### src/rtl/eth_pkg.sv
// Shared receive-path helpers: beat width, size-field width and tkeep mask.
// Used by the RX drain engine and by the receiver that feeds it.
// Latency: n/a (types and constant functions only). Backpressure: n/a.
package eth_pkg;

  // Widest beat supported (64-bit stream -> 8 byte lanes).
  localparam int MAX_KEEP_W = 8;

  typedef enum logic [1:0] {
    ST_IDLE   = 2'd0,
    ST_STREAM = 2'd1,
    ST_ACK    = 2'd2
  } drain_state_e;

  // Bytes carried by one stream beat.
  function automatic int beat_bytes(int data_width);
    return data_width / 8;
  endfunction

  // Width of a byte-count field able to hold 0..mtu inclusive.
  function automatic int size_width(int mtu);
    return $clog2(mtu + 1);
  endfunction

  // Byte-lane mask for a beat holding 'rem' valid bytes out of 'lanes';
  // rem == 0 means the beat is completely full.
  function automatic logic [MAX_KEEP_W-1:0] keep_mask(int rem, int lanes);
    logic [MAX_KEEP_W-1:0] m;
    m = '0;
    for (int i = 0; i < MAX_KEEP_W; i++) begin
      if (i < lanes) m[i] = (rem == 0) || (i < rem);
    end
    return m;
  endfunction

endpackage

### src/rtl/eth_rx_drain_fifo.sv
// Two-entry valid/ready FIFO holding returned receiver words ahead of egress.
// Latency: a pushed word is at the head one cycle after the push edge.
// Backpressure: in_rdy drops when both entries are full; head is stable until popped.
//
// Ports: clk_i/reset_n_i clock and async active-low reset; in_vld/in_rdy/in_dat
// write side; out_vld/out_rdy/out_dat read side; count_o current occupancy (0..2).
module eth_rx_drain_fifo #(
  parameter int width_p = 8
) (
  input  logic               clk_i,
  input  logic               reset_n_i,
  input  logic               in_vld,
  output logic               in_rdy,
  input  logic [width_p-1:0] in_dat,
  output logic               out_vld,
  input  logic               out_rdy,
  output logic [width_p-1:0] out_dat,
  output logic [1:0]         count_o
);

  logic [width_p-1:0] mem_q [2];
  logic               wr_ptr_q;
  logic               rd_ptr_q;
  logic [1:0]         cnt_q;
  logic               push;
  logic               pop;

  assign in_rdy  = (cnt_q != 2'd2);
  assign out_vld = (cnt_q != 2'd0);
  assign out_dat = mem_q[rd_ptr_q];
  assign count_o = cnt_q;
  assign push    = in_vld & in_rdy;
  assign pop     = out_vld & out_rdy;

  always_ff @(posedge clk_i or negedge reset_n_i) begin
    if (!reset_n_i) begin
      mem_q[0] <= '0;
      mem_q[1] <= '0;
      wr_ptr_q <= 1'b0;
      rd_ptr_q <= 1'b0;
      cnt_q    <= 2'd0;
    end else begin
      if (push) begin
        mem_q[wr_ptr_q] <= in_dat;
        wr_ptr_q        <= ~wr_ptr_q;
      end
      if (pop) rd_ptr_q <= ~rd_ptr_q;
      case ({push, pop})
        2'b10:   cnt_q <= cnt_q + 2'd1;
        2'b01:   cnt_q <= cnt_q - 2'd1;
        default: cnt_q <= cnt_q;
      endcase
    end
  end

endmodule

### src/rtl/ethernet_rx_drain.sv
// Drains complete packets from the RX buffer onto an AXI-stream and acks them.
// Latency: first tvalid 3 cycles after capture; then 1 beat/cycle with tready high.
// Backpressure: tready low stalls the head; reads throttle so the 2-entry FIFO never overflows.
//
// Ports: clk_i/reset_n_i clock and async active-low reset; enable_i gates new captures;
// packet_avail_i/packet_rsize_i packet offer; packet_rvalid_o/packet_raddr_o/packet_rdata_i
// receiver read port (data one cycle after strobe); packet_ack_o release pulse;
// m_axis_* egress stream; drained_count_o saturating count of acked packets.
module ethernet_rx_drain
  import eth_pkg::*;
#(
  parameter int data_width_p  = 64,
  parameter int eth_mtu_p     = 2048,
  parameter int count_width_p = 16
) (
  input  logic                             clk_i,
  input  logic                             reset_n_i,
  input  logic                             enable_i,
  input  logic                             packet_avail_i,
  input  logic [$clog2(eth_mtu_p+1)-1:0]   packet_rsize_i,
  output logic                             packet_rvalid_o,
  output logic [$clog2(eth_mtu_p)-1:0]     packet_raddr_o,
  input  logic [data_width_p-1:0]          packet_rdata_i,
  output logic                             packet_ack_o,
  output logic [data_width_p-1:0]          m_axis_tdata_o,
  output logic [data_width_p/8-1:0]        m_axis_tkeep_o,
  output logic                             m_axis_tvalid_o,
  output logic                             m_axis_tlast_o,
  input  logic                             m_axis_tready_i,
  output logic [count_width_p-1:0]         drained_count_o
);

  localparam int W  = beat_bytes(data_width_p);
  localparam int WL = $clog2(W);
  localparam int SW = size_width(eth_mtu_p);
  localparam int AW = $clog2(eth_mtu_p);

  typedef struct packed {
    logic [data_width_p-1:0] data;
    logic [W-1:0]            keep;
    logic                    last;
  } beat_t;

  drain_state_e           state_q, state_d;
  logic [SW-1:0]          beats_q;       // beats in the current packet
  logic [SW-1:0]          rd_idx_q;      // reads issued so far
  logic [WL-1:0]          rem_q;         // size mod W, sets the final tkeep
  logic                   rd_inflight_q; // a read was issued last cycle
  logic                   rd_last_q;     // ...and it was the packet's final word
  logic [count_width_p-1:0] count_q;

  logic                   capture;
  logic                   rd_fire;
  logic                   pop;
  logic [2:0]             load;
  logic [SW:0]            beats_sum;
  logic [SW-1:0]          beats_cap;
  logic [SW+WL-1:0]       addr_full;
  logic [MAX_KEEP_W-1:0]  last_keep_full;
  beat_t                  wr_beat;
  beat_t                  head;
  logic                   fifo_in_rdy;
  logic                   fifo_out_vld;
  logic [1:0]             fifo_cnt;

  assign capture   = (state_q == ST_IDLE) && enable_i && packet_avail_i;
  assign beats_sum = {1'b0, packet_rsize_i} + (SW+1)'(W - 1);
  assign beats_cap = SW'(beats_sum >> WL);

  // Words already held plus the word arriving this cycle, less the one leaving,
  // must leave room for the word this read will return next cycle.
  assign pop     = fifo_out_vld & m_axis_tready_i;
  assign load    = {1'b0, fifo_cnt} + {2'b0, rd_inflight_q} - {2'b0, pop};
  assign rd_fire = (state_q == ST_STREAM) && (rd_idx_q != beats_q) &&
                   (load < 3'd2) && fifo_in_rdy;

  assign addr_full       = {rd_idx_q, {WL{1'b0}}};
  assign packet_rvalid_o = rd_fire;
  assign packet_raddr_o  = rd_fire ? AW'(addr_full) : '0;

  // Keep/last travel with the read so the FIFO entry is self-describing.
  assign last_keep_full = keep_mask(32'(rem_q), W);
  assign wr_beat.data   = packet_rdata_i;
  assign wr_beat.keep   = rd_last_q ? last_keep_full[W-1:0] : '1;
  assign wr_beat.last   = rd_last_q;

  eth_rx_drain_fifo #(
    .width_p($bits(beat_t))
  ) u_fifo (
    .clk_i     (clk_i),
    .reset_n_i (reset_n_i),
    .in_vld    (rd_inflight_q),
    .in_rdy    (fifo_in_rdy),
    .in_dat    (wr_beat),
    .out_vld   (fifo_out_vld),
    .out_rdy   (m_axis_tready_i),
    .out_dat   (head),
    .count_o   (fifo_cnt)
  );

  // Bus is held at zero whenever no beat is offered.
  assign m_axis_tvalid_o = fifo_out_vld;
  assign m_axis_tdata_o  = fifo_out_vld ? head.data : '0;
  assign m_axis_tkeep_o  = fifo_out_vld ? head.keep : '0;
  assign m_axis_tlast_o  = fifo_out_vld & head.last;
  assign drained_count_o = count_q;

  always_ff @(posedge clk_i or negedge reset_n_i) begin
    if (!reset_n_i) state_q <= ST_IDLE;
    else            state_q <= state_d;
  end

  always_comb begin
    state_d      = state_q;
    packet_ack_o = 1'b0;
    case (state_q)
      ST_IDLE: begin
        if (capture) state_d = (packet_rsize_i != '0) ? ST_STREAM : ST_ACK;
      end
      ST_STREAM: begin
        if (pop && head.last) state_d = ST_ACK;
      end
      ST_ACK: begin
        packet_ack_o = 1'b1;
        state_d      = ST_IDLE;
      end
      default: state_d = ST_IDLE;
    endcase
  end

  always_ff @(posedge clk_i or negedge reset_n_i) begin
    if (!reset_n_i) begin
      beats_q       <= '0;
      rd_idx_q      <= '0;
      rem_q         <= '0;
      rd_inflight_q <= 1'b0;
      rd_last_q     <= 1'b0;
      count_q       <= '0;
    end else begin
      if (capture) begin
        beats_q  <= beats_cap;
        rem_q    <= packet_rsize_i[WL-1:0];
        rd_idx_q <= '0;
      end else if (rd_fire) begin
        rd_idx_q <= rd_idx_q + SW'(1);
      end
      rd_inflight_q <= rd_fire;
      rd_last_q     <= rd_fire && (rd_idx_q == beats_q - SW'(1));
      if (state_q == ST_ACK && count_q != '1) count_q <= count_q + 1'b1;
    end
  end

endmodule
### config.mk
export PLATFORM = asap7
export DESIGN_NAME = ethernet_rx_drain
export DESIGN_NICKNAME = d
export VERILOG_FILES = /design/src/rtl/eth_pkg.sv /design/src/rtl/eth_rx_drain_fifo.sv /design/src/rtl/ethernet_rx_drain.sv
export SDC_FILE = /design/constraint.sdc
export NUM_CORES = 1
export LEC_CHECK = 0
export ABC_AREA = 0
export BUFFER_PORTS_ARGS = -buffer_cell BUFx2_ASAP7_75t_R
export CORE_MARGIN = 1
export CORE_UTILIZATION = 58
export CORNER = TC
export DETAILED_ROUTE_END_ITERATION = 7
export GPL_ROUTABILITY_DRIVEN = 0
export PLACE_DENSITY_LB_ADDON = 0.2
export SLEW_MARGIN = 25
export SYNTH_ARGS = -nofsm -noshare
export SYNTH_HDL_FRONTEND = slang
export SYNTH_SLANG_ARGS = --single-unit
### constraint.sdc
# times in ps, capacitances in fF
create_clock -name clk_i -period 740 [get_ports clk_i]
set_clock_uncertainty 15 [all_clocks]
set_input_delay 0 -clock clk_i [delete_from_list [all_inputs] [get_ports clk_i]]
set_output_delay 0 -clock clk_i [all_outputs]
set_load 2 [all_outputs]
# --- After elaboration in Yosys (flattened, before gate mapping) ---
# Cells that the tools add are included.
totals:
  ff_bits: 195
  latch_bits: 0
  mem_bits_rw: 0
  rom_bits: 0
  inputBits: 81
  out_inout_bits: 103
  wordCells: 89
  n_memories: 0
op_classes:
  n_addsub: 8
  multipliers: 0
  div: 0
  magnitude_cmp: 11
  eq_ne: 10
  shifts: 0
  mux: 18
  bitwise_logic: 7
  reduce_logical: 23
op_table:
  columns: ["op", "n"]
  rows:
  - ["73-bit 2-to-1 mux", 4]
  - ["146-bit bitwise mux", 1]
  - ["73-bit demux with 1-bit select", 1]
  - ["64-bit 2-to-1 mux", 1]
  - ["12-bit 2-to-1 mux", 2]
  - ["16-bit by 1-bit adder with 16-bit output (second input constant)", 1]
  - ["8-bit 2-to-1 mux", 2]
  - ["16-bit inequality test (second input constant)", 1]
  - ["12-bit by 3-bit adder with 13-bit output (second input constant)", 1]
  - ["12-bit by 1-bit adder with 12-bit output (second input constant)", 1]
  - ["12-bit == test", 1]
  - ["12-bit by 10-bit inequality test with 1-bit output", 1]
  - ["12-bit nonzero test", 1]
  - ["11-bit 2-to-1 mux", 1]
  - ["10-bit by 1-bit subtractor with 11-bit output (second input constant)", 1]
  - ["1-bit logical AND", 9]
  - ["3-bit < comparator (first input constant)", 3]
  - ["2-bit case mux with 2 select lines", 2]
  - ["1-bit logical OR", 7]
  - ["1-bit by 3-bit < comparator with 1-bit output (first input constant)", 2]
  - ["2-bit by 3-bit < comparator with 1-bit output (first input constant)", 2]
  - ["2-bit 2-to-1 mux", 3]
  - ["2-bit nonzero test", 3]
  - ["2-bit by 1-bit == test with 1-bit output (second input constant)", 2]
  - ["other kinds (17)", 24]

# --- Depth between registers and ports, before layout ---
# Gate-level depths: netlist of run 1.
depth:
  ltp_word: 8
  depth_mapped: 8
  ltp_nobuf: 5

# --- Modules after synthesis ---
# A second synthesis of run 1 with hierarchy kept.
hier_totals:
  hier_cells: 1113
  area_unflattened_um2: 159.170
by_module_without_submodules:
  columns: ["mod", "instances", "cells_each", "area_each_um2", "seq_area_each_um2"]
  rows:
  - ["eth_rx_drain_fifo", 1, 733, 109.817, 56.862]
  - ["ethernet_rx_drain", 1, 380, 49.353, 17.059]

# --- Least setup slack after synthesis of run 1 ---
# Ideal clock, no wire load.
synth_path:
  path_kind: "register -> register"
  start: "reg count_q[0], in the netlist drained_count_o[0]"
  end: "reg count_q[11], in the netlist drained_count_o[11]"
  setup_time_ps: 26.8
  arrival_time_ps: 256.8
  required_ps: 698.2
  slack_ps: 441.5
  path_stages_with_launch: 8
  path_buffers: 2
  synth_period_minus_slack_ps: 298.5
  path_cell_list: "DFFASRHQNx1 > OR4x2 > OR3x1 > BUFx6f > NOR3x2 > BUFx6f > OR5x1 > XNOR2x1"
synth_between:
  elab_chain_cells: 2
  word_cells_on_any_way: 3
  classes_between: "1 x add/sub; 1 x eq/ne; 1 x reduce/logical"
synth_lines:
  columns: ["item", "line", "rtl"]
  rows:
  - ["start: declaration", "ethernet_rx_drain.sv:50", "logic [count_width_p-1:0] count_q;"]
  - ["start signal: assignment", "ethernet_rx_drain.sv:149", "if (state_q == ST_ACK && count_q != '1) count_q <= count_q + 1'b1;"]
  - ["parallel branches: the longest is 2 deep, another holds 16-bit by 1-bit adder with 16-bit output", null, null]
# Several ways; the timed one is not identified.
# A chain may end at the register's enable or synchronous reset.

# --- Worst setup path in the final report of run 1 ---
layout_path:
  start: "reg u_fifo.cnt_q[0], in the netlist u_fifo.count_o[0]"
  end: "out m_axis_tdata_o[35]"
layout_between:
  elab_chain_cells: 2
layout_lines:
  columns: ["item", "line", "rtl"]
  rows:
  - ["start: declaration", "eth_rx_drain_fifo.sv:24", "logic [1:0] cnt_q;"]
  - ["start signal: assignment", "eth_rx_drain_fifo.sv:49", "2'b10: cnt_q <= cnt_q + 2'd1;"]
  - ["start signal: assignment", "eth_rx_drain_fifo.sv:50", "2'b01: cnt_q <= cnt_q - 2'd1;"]
  - ["start signal: assignment", "eth_rx_drain_fifo.sv:51", "default: cnt_q <= cnt_q;"]
  - ["2-bit nonzero test", "eth_rx_drain_fifo.sv:29", "assign out_vld = (cnt_q != 2'd0);"]
  - ["64-bit 2-to-1 mux", "ethernet_rx_drain.sv:103", "assign m_axis_tdata_o = fifo_out_vld ? head.data : '0;"]
  - ["end: declaration", "ethernet_rx_drain.sv:25", "output logic [data_width_p-1:0] m_axis_tdata_o,"]
# No other way between the ends.

==> reports/results.ini, run 1 <==
[drt]
route.layer.m2.wl_um=1130
routed_via_density=6.66
dr.first_iter.drc_count=252
m4_wirelength_um=388
num_vias=12666
detailedRoute.firstPassIterationCount=4
route.final.wire_length_um=3550
m3_layer_wire_length_in_the_routed_design_um=1910
remaining_drc_errors=0
drtAntennaViolNets=0
drt-wirelength-per-cell_um=1.87

[clock_tree]
clk_path_buf_depth=2
clkLatencyLatePin_ps=87
cts_inserted_buffers=17
holdBufCountCts=304
cts_num_sinks=195
cts_post_setup_buffers_inserted=0
htreeDepth=4
tritoncts=built
clk_pin_slew_ps=23
cts_root_buf=BUFx4_ASAP7_75t_R

[timing]
max_freq_ghz=2.18
final.min_clock_period_ps=459
timing.final.max_slew_violations=0
finalSetupViolations=0
fin_tns_setup_ps=0
finalHoldViolCount=0
final_min_period_over_clock_period_pct=62.1
worst_slew_pin_slew_ps=254
layout_setup_ws_ps=281
timing.slew.headroom_pct=20.5
unrepaired_setup_endpoints_after_global_routing=no

[power_and_ir_drop]
total_switching_power_mw=0.654
vdd_drop_max_mv=4.32
power_leakage_nw=151
power-per-cell-area_mw_per_mm2=8110
p_comb_share_pct=53.1
net_switching_share_of_the_total_power_pct=38.9
power.share.sequential_pct=32.6
clkPwrFrac_pct=14.3
power.internal_mw=1.03

[cells_and_area]
nets=1853
antenna_cells_inserted=0
area.sequential_um2=73.9
drive_above_1_share_pct=47.3
flow.area_growth_from_synthesis_pct=36.4
multiInputGateArea_um2=66.6
layout.filler_cells=1126

[global_routing]
grt_first_pass_wirelength_um=5270
global_route.overflow_total=0
vias_in_the_first_global_route=11263
grt_max_degree=128
total_global_routing_track_utilization_pct=12.0

[floorplan]
die_y_um=18.2
floorplan.initialDensity_pct=59.0
die_width_um=18.2
dieArea_um2=330
floorplan.rows=59
placeableCoreArea_um2=257
floorplan.io_pins=184

[yosys]
seq_area_frac_synth_pct=48.7
synthDominantCellAreaShare_pct=48.7
synth.avg_cell_area_um2=0.144
synth_cells=1052
synth.lib_cells_used.distinct=44
synth_top_area_cell=DFFASRHQNx1_ASAP7_75t_R
synthTopCellsByArea=DFFASRHQNx1_ASAP7_75t_R 49%, AO21x1_ASAP7_75t_R 8.3%, OA211x2_ASAP7_75t_R 6.1%
ys_warn_count=1
register_bit_count_reported_by_yosys=195
synthesis.area_um2=152

[critical_path]
path_max_fanout=41
critical_path.max_stage_delay_ps=112
worst-setup-path-type=reg2out
worst_ep_arrival_time_ps=444
cell_breakdown_of_the_critical_path=NAND2x1 -> BUFx3 -> OA211x2 -> BUFx2
critical_path.startpoint_type=flip-flop
cpMaxStageDelayCell=NAND2x1_ASAP7_75t_R
timing.critical_path.required_ps=725
critical_path.endpoint_type=output port

[placement]
detailedPlacementHpwl_um=1940
portBuffers=180
post-place-ws_ps=330

[status]
run_status=finished clean

[flow_run]
max_cap_violations=0

[hold_path]
min_path_type=in2reg

-- kinds of logic (layout without fill, tap and decap cells) --
logic type | Yosys count | after routing | share of synthesized area [%]
flip-flops | 195 | 195 | 48.7
AO/OA/AOI/OAI | 282 | 282 | 18.9
other | 2 | 198 | 0.0576
buffers and inverters | 189 | 726 | 7.39
AND/OR/NAND/NOR | 351 | 351 | 21.4
XOR/XNOR | 33 | 33 | 3.56
-- sequential cells by signal, summed over array words and instances (netlist names) --
register	cells
drained_count_o	16
rem_q	3
rd_idx_q	12
rd_last_q	1
rd_inflight_q	1
u_fifo.count_o	2
u_fifo.mem_q	146
beats_q	10
state_q	2
u_fifo.rd_ptr_q	1
u_fifo.wr_ptr_q	1
-- per-layer routing --
| metal | GRT usage [%] | share of wire [%] | up-vias |
|---|---|---|---|
| M2 | 26.8 | 32 | 6856 |
| M4 | 2.74 | 11 | 138 |
| M1 | - | - | 4705 |
| M5 | 2.97 | 3.4 | 2 |
| M7 | 0 | 0 | - |
| M6 | 0 | 0 | 0 |
| M3 | 26.4 | 54 | 965 |
-- final timing paths --
check | start | to | slack [ps] | cells past startpoint
worst min-delay path | packet_rdata_i[43] | u_fifo.mem_q[52] | 2 | 7
worst max register to register | u_fifo.count_o[0] | u_fifo.mem_q[120] | 295 | 7
worst min register to register | u_fifo.mem_q[1] | u_fifo.mem_q[1] | 40 | 1
max in group asynchronous | reset_n_i | u_fifo.mem_q[132] | 534 | 10
worst max-delay path | u_fifo.count_o[0] | m_axis_tdata_o[35] | 281 | 4
min in group asynchronous | reset_n_i | u_fifo.mem_q[14] | 5 | 8
-- area by class of cell --
class / instances / share of cell area, %
Timing Repair Buffer: 581 / 21.0
Clock inverter: 12 / 1.07
Multi-Input combinational cell: 666 / 32.2
Sequential cell: 195 / 35.7
Inverter: 113 / 2.40
Clock buffer: 20 / 1.78
Tie cell: 198 / 4.18
Tap cell: 118 / 1.66
-- critical path, delay by kind of cell (launching register included) --
kind                   cells  cell delay (ps)
and+or+nand+nor            1              112
buffers and inverters      2              102
DFF                        1               87
AOI/OAI and AO/OA          1               42
-- cells in the mapped netlist, drive strengths merged --
cell type / count
AO21: 144
AOI21: 17
AO22: 1
XNOR2: 24
AO221: 1
OA211: 79
AND2: 80
AOI211: 2
OR3: 17
AND3: 33
NOR2: 72
TIEHI: 1
OR5: 4
NAND2: 101
OAI22: 1
OA21: 28
TIELO: 1
NOR3: 5
OA222: 1
DFFASRHQN: 195
INV: 113
OR2: 10
AND5: 3
OR4: 12
AO32: 2
AO31: 1
OAI21: 5
BUF: 76
NAND3: 3
XOR2: 9
AND4: 11
-- power by group through the flow --
stage	Clock (mW)	Combinational, mW	Sequential (mW)
floorplan	0	0.644	0.530
global placement	0	0.757	0.551
detailed placement	0	0.764	0.552
CTS	0.242	0.855	0.545
global route	0.250	0.926	0.553
finish	0.241	0.891	0.547
-- through the flow --
stage	cell area [um^2]	hold slack [ps]	power [mW]	utilization, %	cells
after global routing	207	0.693	1.73	80.5	1903
after detailed placement	172	6.25	1.32	66.7	1478
after global placement	172	8.93	1.31	66.7	1478
after CTS	200	-63.1	1.64	77.7	1814
final	207	2.09	1.68	80.5	1903
after floorplan	160	-36.2	1.17	-	1248
-- layout by cell type (no fill, tap or decap), drive strengths merged, types with 2 or more instances in the layout --
cell       count
BUF          601
DFFASRHQN    195
TIEHI        195
AO21         144
INV          121
NAND2        101
AND2          80
OA211         79
NOR2          72
AND3          33
OA21          28
XNOR2         24
AOI21         17
OR3           17
OR4           12
AND4          11
OR2           10
XOR2           9
OAI21          5
NOR3           5
OR5            4
CKINVDC        4
TIELO          3
NAND3          3
AND5           3
AO32           2
AOI211         2
No activity file was read; power rests on OpenSTA's default activity.
==> run 2, diff against run 1 <==
- clock period: 740 -> 440 ps (I/O delays scaled with it)
==> run 2 against run 1 <==
Wire length up 2.9%. Combinational power is 68% higher. Final area grew 0.83%. Sequential cell count stayed put. Die area is the same. Utilization grew 0.67 points. Critical path depth is the same. Critical endpoint is now m_axis_tkeep_o[0].
==> reports/results.ini, run 2 (synthesized netlist as in run 1, its figures left out) <==
[status]
run_status=finished clean

[critical_path]
timing.critical_path.required_ps=425
worst_ep_arrival_time_ps=399
regToRegEndpoint=beats_q[8]
critical_path.reg2reg.startpoint=state_q[0]
critical_path.endpoint_type=output port
register_to_register_setup_slack_ps=63
critical_path.startpoint_type=flip-flop
path_max_fanout=68
reg2regPathDepth=7
worst-setup-path-type=reg2out

[cells_and_area]
multiInputGateArea_um2=66.6
drive_above_1_share_pct=48.1
final_cell_mix=591 x BUFx2_ASAP7_75t_R, 195 x DFFASRHQNx1_ASAP7_75t_R, 195 x TIEHIx1_ASAP7_75t_R
final_design_area_no_fill_um2=209
largest_register_ffs=146
max_flop_register=u_fifo.mem_q
layout.cells.most_common=BUFx2_ASAP7_75t_R
area.sequential_um2=73.9
postLayoutCoreUtil_pct=81.1
instances_no_fill=1928
nets=1878
flow.area_growth_from_synthesis_pct=37.5
antenna_cells_inserted=0
layout.filler_cells=1111

[clock_tree]
clk_pin_slew_ps=22
cts_num_sinks=195
htreeDepth=4
cts_inserted_buffers=17
cts_root_buf=BUFx4_ASAP7_75t_R
cts_post_setup_buffers_inserted=0
tritoncts=built
clk_path_buf_depth=2
clkLatencyLatePin_ps=88

[hold_path]
min_path_type=in2reg
hold_path_depth=7
hp-start=packet_rdata_i[22]
holdPathEnd=u_fifo.mem_q[31]

[timing]
final.min_clock_period_ps=414
timing.slew.headroom_pct=20.4
max_freq_ghz=2.41
worst_slew_pin_slew_ps=255
finalHoldViolCount=0
holdWs_ps=1.30
finalSetupViolations=0
timing.final.max_slew_violations=0
final_min_period_over_clock_period_pct=94.1
unrepaired_setup_endpoints_after_global_routing=no
layout_setup_ws_ps=25.8
fin_tns_setup_ps=0

[drt]
detailedRoute.firstPassIterationCount=4
remaining_drc_errors=0
m4_wirelength_um=456
drt-wirelength-per-cell_um=1.89
dr.first_iter.drc_count=287
route.layer.m2.wl_um=1130
m3_layer_wire_length_in_the_routed_design_um=1960
drtAntennaViolNets=0
routed_via_density=6.63
num_vias=12780
route.final.wire_length_um=3650

[power_and_ir_drop]
vdd_drop_max_mv=7.12
totalPowerFinal_mw=2.83
power-per-cell-area_mw_per_mm2=13600
power_leakage_nw=153

[floorplan]
floorplan.io_pins=184
floorplan.initialDensity_pct=59.0
floorplan.rows=59
die_width_um=18.2
placeableCoreArea_um2=257
die_y_um=18.2
dieArea_um2=330

[global_routing]
grt_max_degree=94
global_route.overflow_total=0
grt_first_pass_wirelength_um=5400
total_global_routing_track_utilization_pct=12.4
vias_in_the_first_global_route=11257

[placement]
detailedPlacementHpwl_um=1970
placed_cells_incl_taps=1484
portBuffers=180
postPlaceCellArea_um2=172
post-place-ws_ps=109

[flow_run]
max_cap_violations=0

## run 2: layout make-up
class	count	area share, %
clock buffer	19	1.75
clock inverter	13	1.17
inverter	113	2.38
multi-input combinational	666	31.9
sequential	195	35.4
tap	118	1.65
tie	198	4.15
timing repair buffer	606	21.6
## run 2: critical path, cell delays in order, from the launching register on
cell	delay, ps
DFFASRHQNx1_ASAP7_75t_R	118
BUFx10_ASAP7_75t_R	60
NAND2x1_ASAP7_75t_R	35
OA211x2_ASAP7_75t_R	32
BUFx2_ASAP7_75t_R	23
## run 2: per-layer routing
metal,part of all wire (%),track usage [%]
M2,31,28.2
M3,54,26.8
M4,12,3.30
M5,3.0,2.68
M6,0,0
M7,0,0
## run 2: how the worst max path moves through the flow
stage	from	to	slack, ps	depth (start not counted)
2_1_floorplan	drained_count_o[0]	drained_count_o[11]	141	7
3_3_place_gp	rd_inflight_q	u_fifo.mem_q[118]	115	6
3_5_place_dp	u_fifo.count_o[0]	rd_idx_q[9]	109	5
4_1_cts	beats_q[1]	packet_rvalid_o	25	6
5_1_grt	beats_q[1]	packet_rvalid_o	10	6
6_report	u_fifo.rd_ptr_q	m_axis_tkeep_o[0]	26	4
## run 2: power by group
| group | total, mW | leakage (nW) | switching (mW) | internal (mW) |
|---|---|---|---|---|
| registers | 0.929 | 32.9 | 0.166 | 0.763 |
| clock network | 0.403 | 7.16 | 0.213 | 0.190 |
| logic | 1.50 | 112 | 0.724 | 0.778 |
| total | 2.83 | 153 | 1.10 | 1.73 |
## run 2: timing repair
item / in CTS / in global routing
endpoints found under the setup margin: 0 / 0
endpoints found under the hold margin: 248 / 73
hold buffers: 305 / 107
==> run 3, diff against run 2 <==
--- a/config.mk
+++ b/config.mk
@@ -6,5 +6,5 @@
 export NUM_CORES = 1
 export LEC_CHECK = 0
-export ABC_AREA = 0
+export ABC_AREA = 1
 export BUFFER_PORTS_ARGS = -buffer_cell BUFx2_ASAP7_75t_R
 export CORE_MARGIN = 1
@@ -13,5 +13,5 @@
 export DETAILED_ROUTE_END_ITERATION = 7
 export GPL_ROUTABILITY_DRIVEN = 0
-export PLACE_DENSITY_LB_ADDON = 0.2
+export PLACE_DENSITY = 0.82
 export SLEW_MARGIN = 25
 export SYNTH_ARGS = -nofsm -noshare
==> constraint.sdc (replaced) <==
# times in ps, capacitances in fF
create_clock -name clk_i -period 440 [get_ports clk_i]
set_clock_uncertainty 15 [all_clocks]
set_input_delay 22 -clock clk_i [delete_from_list [all_inputs] [get_ports clk_i]]
set_output_delay 22 -clock clk_i [all_outputs]
set_load 2 [all_outputs]
==> run 3 against run 2 <==
Global-route usage fell by 0.065 points. Maximum frequency is 2.2% higher. Critical path depth increased by 1. Count of clock-buffer cells in the layout did not move. Combinational power increased by 13%. Worst setup slack improved by 8.8 ps. Die area grew 0.89%. Synthesized cell count fell by 0.57%. Sequential share of layout area barely moved. Largest cell class unchanged.
==> reports/results.ini, run 3 <==
[status]
run_status=finished clean

[timing]
timing.final.max_slew_violations=0
final_min_period_over_clock_period_pct=92.1
final.min_clock_period_ps=405
finalHoldViolCount=0
unrepaired_setup_endpoints_after_global_routing=no
worst_slew_pin_slew_ps=223
holdWs_ps=4.08
layout_setup_ws_ps=34.6
fin_tns_setup_ps=0
finalSetupViolations=0
timing.slew.headroom_pct=30.4
max_freq_ghz=2.47

[power_and_ir_drop]
vdd_drop_max_mv=7.49
power_leakage_nw=143
power-per-cell-area_mw_per_mm2=14800

[yosys]
synth_ff_type=DFFASRHQNx1_ASAP7_75t_R
synth.most_common_cell=AO21x1_ASAP7_75t_R
synth_top_area_cell=DFFASRHQNx1_ASAP7_75t_R
seq_area_frac_synth_pct=48.2
synth_adder_area_share_pct=0
ys_warn_count=1
register_bit_count_reported_by_yosys=195
fraction_of_registers_with_async_set_or_reset_after_synthesis_pct=100
post_synth_and_or_nand_nor_area_fraction_pct=20.6
synth_compound_gate_area_share_pct=22.5
fraction_of_synthesized_cell_area_in_xor_and_xnor_cells_pct=3.17
synth.avg_cell_area_um2=0.147
synth_cells=1046
synthTopCellsByArea=DFFASRHQNx1_ASAP7_75t_R 48%, AO21x1_ASAP7_75t_R 13%, NOR2x1_ASAP7_75t_R 11%
synthesis.area_um2=153
yosys-top-cells-count=227 x AO21x1_ASAP7_75t_R, 195 x DFFASRHQNx1_ASAP7_75t_R, 189 x NOR2x1_ASAP7_75t_R, 79 x AOI21x1_ASAP7_75t_R, 65 x INVx1_ASAP7_75t_R
synthDominantCellAreaShare_pct=48.2
synth.lib_cells_used.distinct=35
dominant_combinational_cell_family_by_area_after_synthesis=compound AO/OA/AOI/OAI gates

[critical_path]
cpLargestDelayFamily=buffers and inverters
timing.critical_path.required_ps=403
worst_ep_arrival_time_ps=368
path_max_fanout=48
worst-setup-path-type=reg2out
critical_path.endpoint_type=output port
cpMaxStageDelayCell=DFFASRHQNx1_ASAP7_75t_R
cell_breakdown_of_the_critical_path=AND2x2 -> BUFx6f -> AO21x1 -> AOI21x1 -> BUFx2
critical_path.max_stage_delay_ps=77
critical_path.startpoint_type=flip-flop
cp_num_buf_inv=2

[cells_and_area]
antenna_cells_inserted=0
postLayoutCoreUtil_pct=80.8
nets=1843
instances_no_fill=1893
final_cell_mix=549 x BUFx2_ASAP7_75t_R, 227 x AO21x1_ASAP7_75t_R, 195 x DFFASRHQNx1_ASAP7_75t_R, 195 x TIEHIx1_ASAP7_75t_R, 189 x NOR2x1_ASAP7_75t_R
max_flop_register=u_fifo.mem_q
layout.cells.most_common=BUFx2_ASAP7_75t_R
flow.area_growth_from_synthesis_pct=36.0
drive_above_1_share_pct=39.3
largest_register_ffs=146

[global_routing]
grt_util_m2_pct=28.1
grt_max_degree=80
global_route.overflow_total=0
top_usage_layer=M2
total_global_routing_track_utilization_pct=12.4
global_route.usage.m3_pct=26.7
vias_in_the_first_global_route=11350
gr-usage-m4_pct=2.77
grt_first_pass_wirelength_um=5540

[placement]
portBuffers=180
post-place-ws_ps=77.5
detailedPlacementHpwl_um=2020
placed_cells_incl_taps=1489

[clock_tree]
tritoncts=built
clk_path_buf_depth=2
cts_num_sinks=195
clkLatencyLatePin_ps=87
htreeDepth=4
cts_root_buf=BUFx4_ASAP7_75t_R
cts_inserted_buffers=17
clk_pin_slew_ps=18

[drt]
dr.first_iter.drc_count=348
detailedRoute.firstPassIterationCount=4
routed_via_density=6.47
route.final.wire_length_um=3600
remaining_drc_errors=0
drt-wirelength-per-cell_um=1.90
num_vias=12255
drtAntennaViolNets=0

[floorplan]
placeableCoreArea_um2=258
dieArea_um2=333
floorplan.io_pins=184
floorplan.initialDensity_pct=59.4
die_width_um=18.3
die_y_um=18.3
floorplan.rows=59

[flow_run]
max_cap_violations=0

[hold_path]
min_path_type=in2reg

==> run 3: through the flow <==
step / power (mW) / instance area, um^2
floorplan: 2.19 / 162
global placement: 2.47 / 175
detailed placement: 2.49 / 175
CTS: 3.04 / 204
global route: 3.20 / 209
finish: 3.10 / 209
==> run 3: final timing paths <==
path	start	end	slack, ps	cells past startpoint
max in group asynchronous	reset_n_i	u_fifo.mem_q[28]	289	7
worst min-delay path	m_axis_tready_i	u_fifo.count_o[1]	4	6
min in group asynchronous	reset_n_i	u_fifo.mem_q[139]	17	6
worst max register to register	u_fifo.count_o[0]	u_fifo.mem_q[45]	77	8
worst max-delay path	u_fifo.count_o[1]	m_axis_tdata_o[55]	35	5
worst min register to register	u_fifo.mem_q[1]	u_fifo.mem_q[1]	41	1
==> run 3: per-layer routing <==
metal | routed length (um) | vias to the layer above
M1 | - | 4642
M2 | 1170 | 6596
M3 | 1940 | 902
M4 | 383 | 115
M5 | 107 | 0
M6 | 0 | 0
M7 | 0 | -
==> run 3: report_power, final <==
group          switching (mW)  internal, mW  leakage, nW  total, mW
Sequential              0.195         0.782         32.4      0.977
Clock                   0.221         0.198         7.69      0.420
Combinational           0.883         0.817          103       1.70
==> run 3: worst reg2reg max path, stage by stage (launching register included) <==
cell and delay (ps):
DFFASRHQNx1_ASAP7_75t_R 72, INVx1_ASAP7_75t_R 26, OA21x2_ASAP7_75t_R 34, INVx1_ASAP7_75t_R 12, NOR2x1_ASAP7_75t_R 37, BUFx3_ASAP7_75t_R 75
NOR2x1_ASAP7_75t_R 42, AO21x1_ASAP7_75t_R 26, BUFx2_ASAP7_75t_R 20
==> run 3: what timing repair did <==
| action | CTS | global route |
|---|---|---|
| hold buffers | 307 | 64 |
| endpoints found under the hold margin | 225 | 34 |
| setup buffers | 0 | 1 |
| setup endpoints to repair | 0 | 5 |
==> run 3: cells by family after synthesis <==
family | Yosys count
AOI/OAI and AO/OA | 354
buffers and inverters | 138
DFF | 195
xor gates and xnor gates | 30
other | 2
and+or+nand+nor | 327
==> run 3: layout make-up <==
class	instances	area [um^2]
Sequential cell	195	73.9
Multi-Input combinational cell	711	70.9
Fill cell	1115	49.5
Timing Repair Buffer	566	42.3
Tie cell	198	8.66
Clock buffer	19	3.75
Tap cell	118	3.44
Inverter	73	3.37
Clock inverter	13	2.19
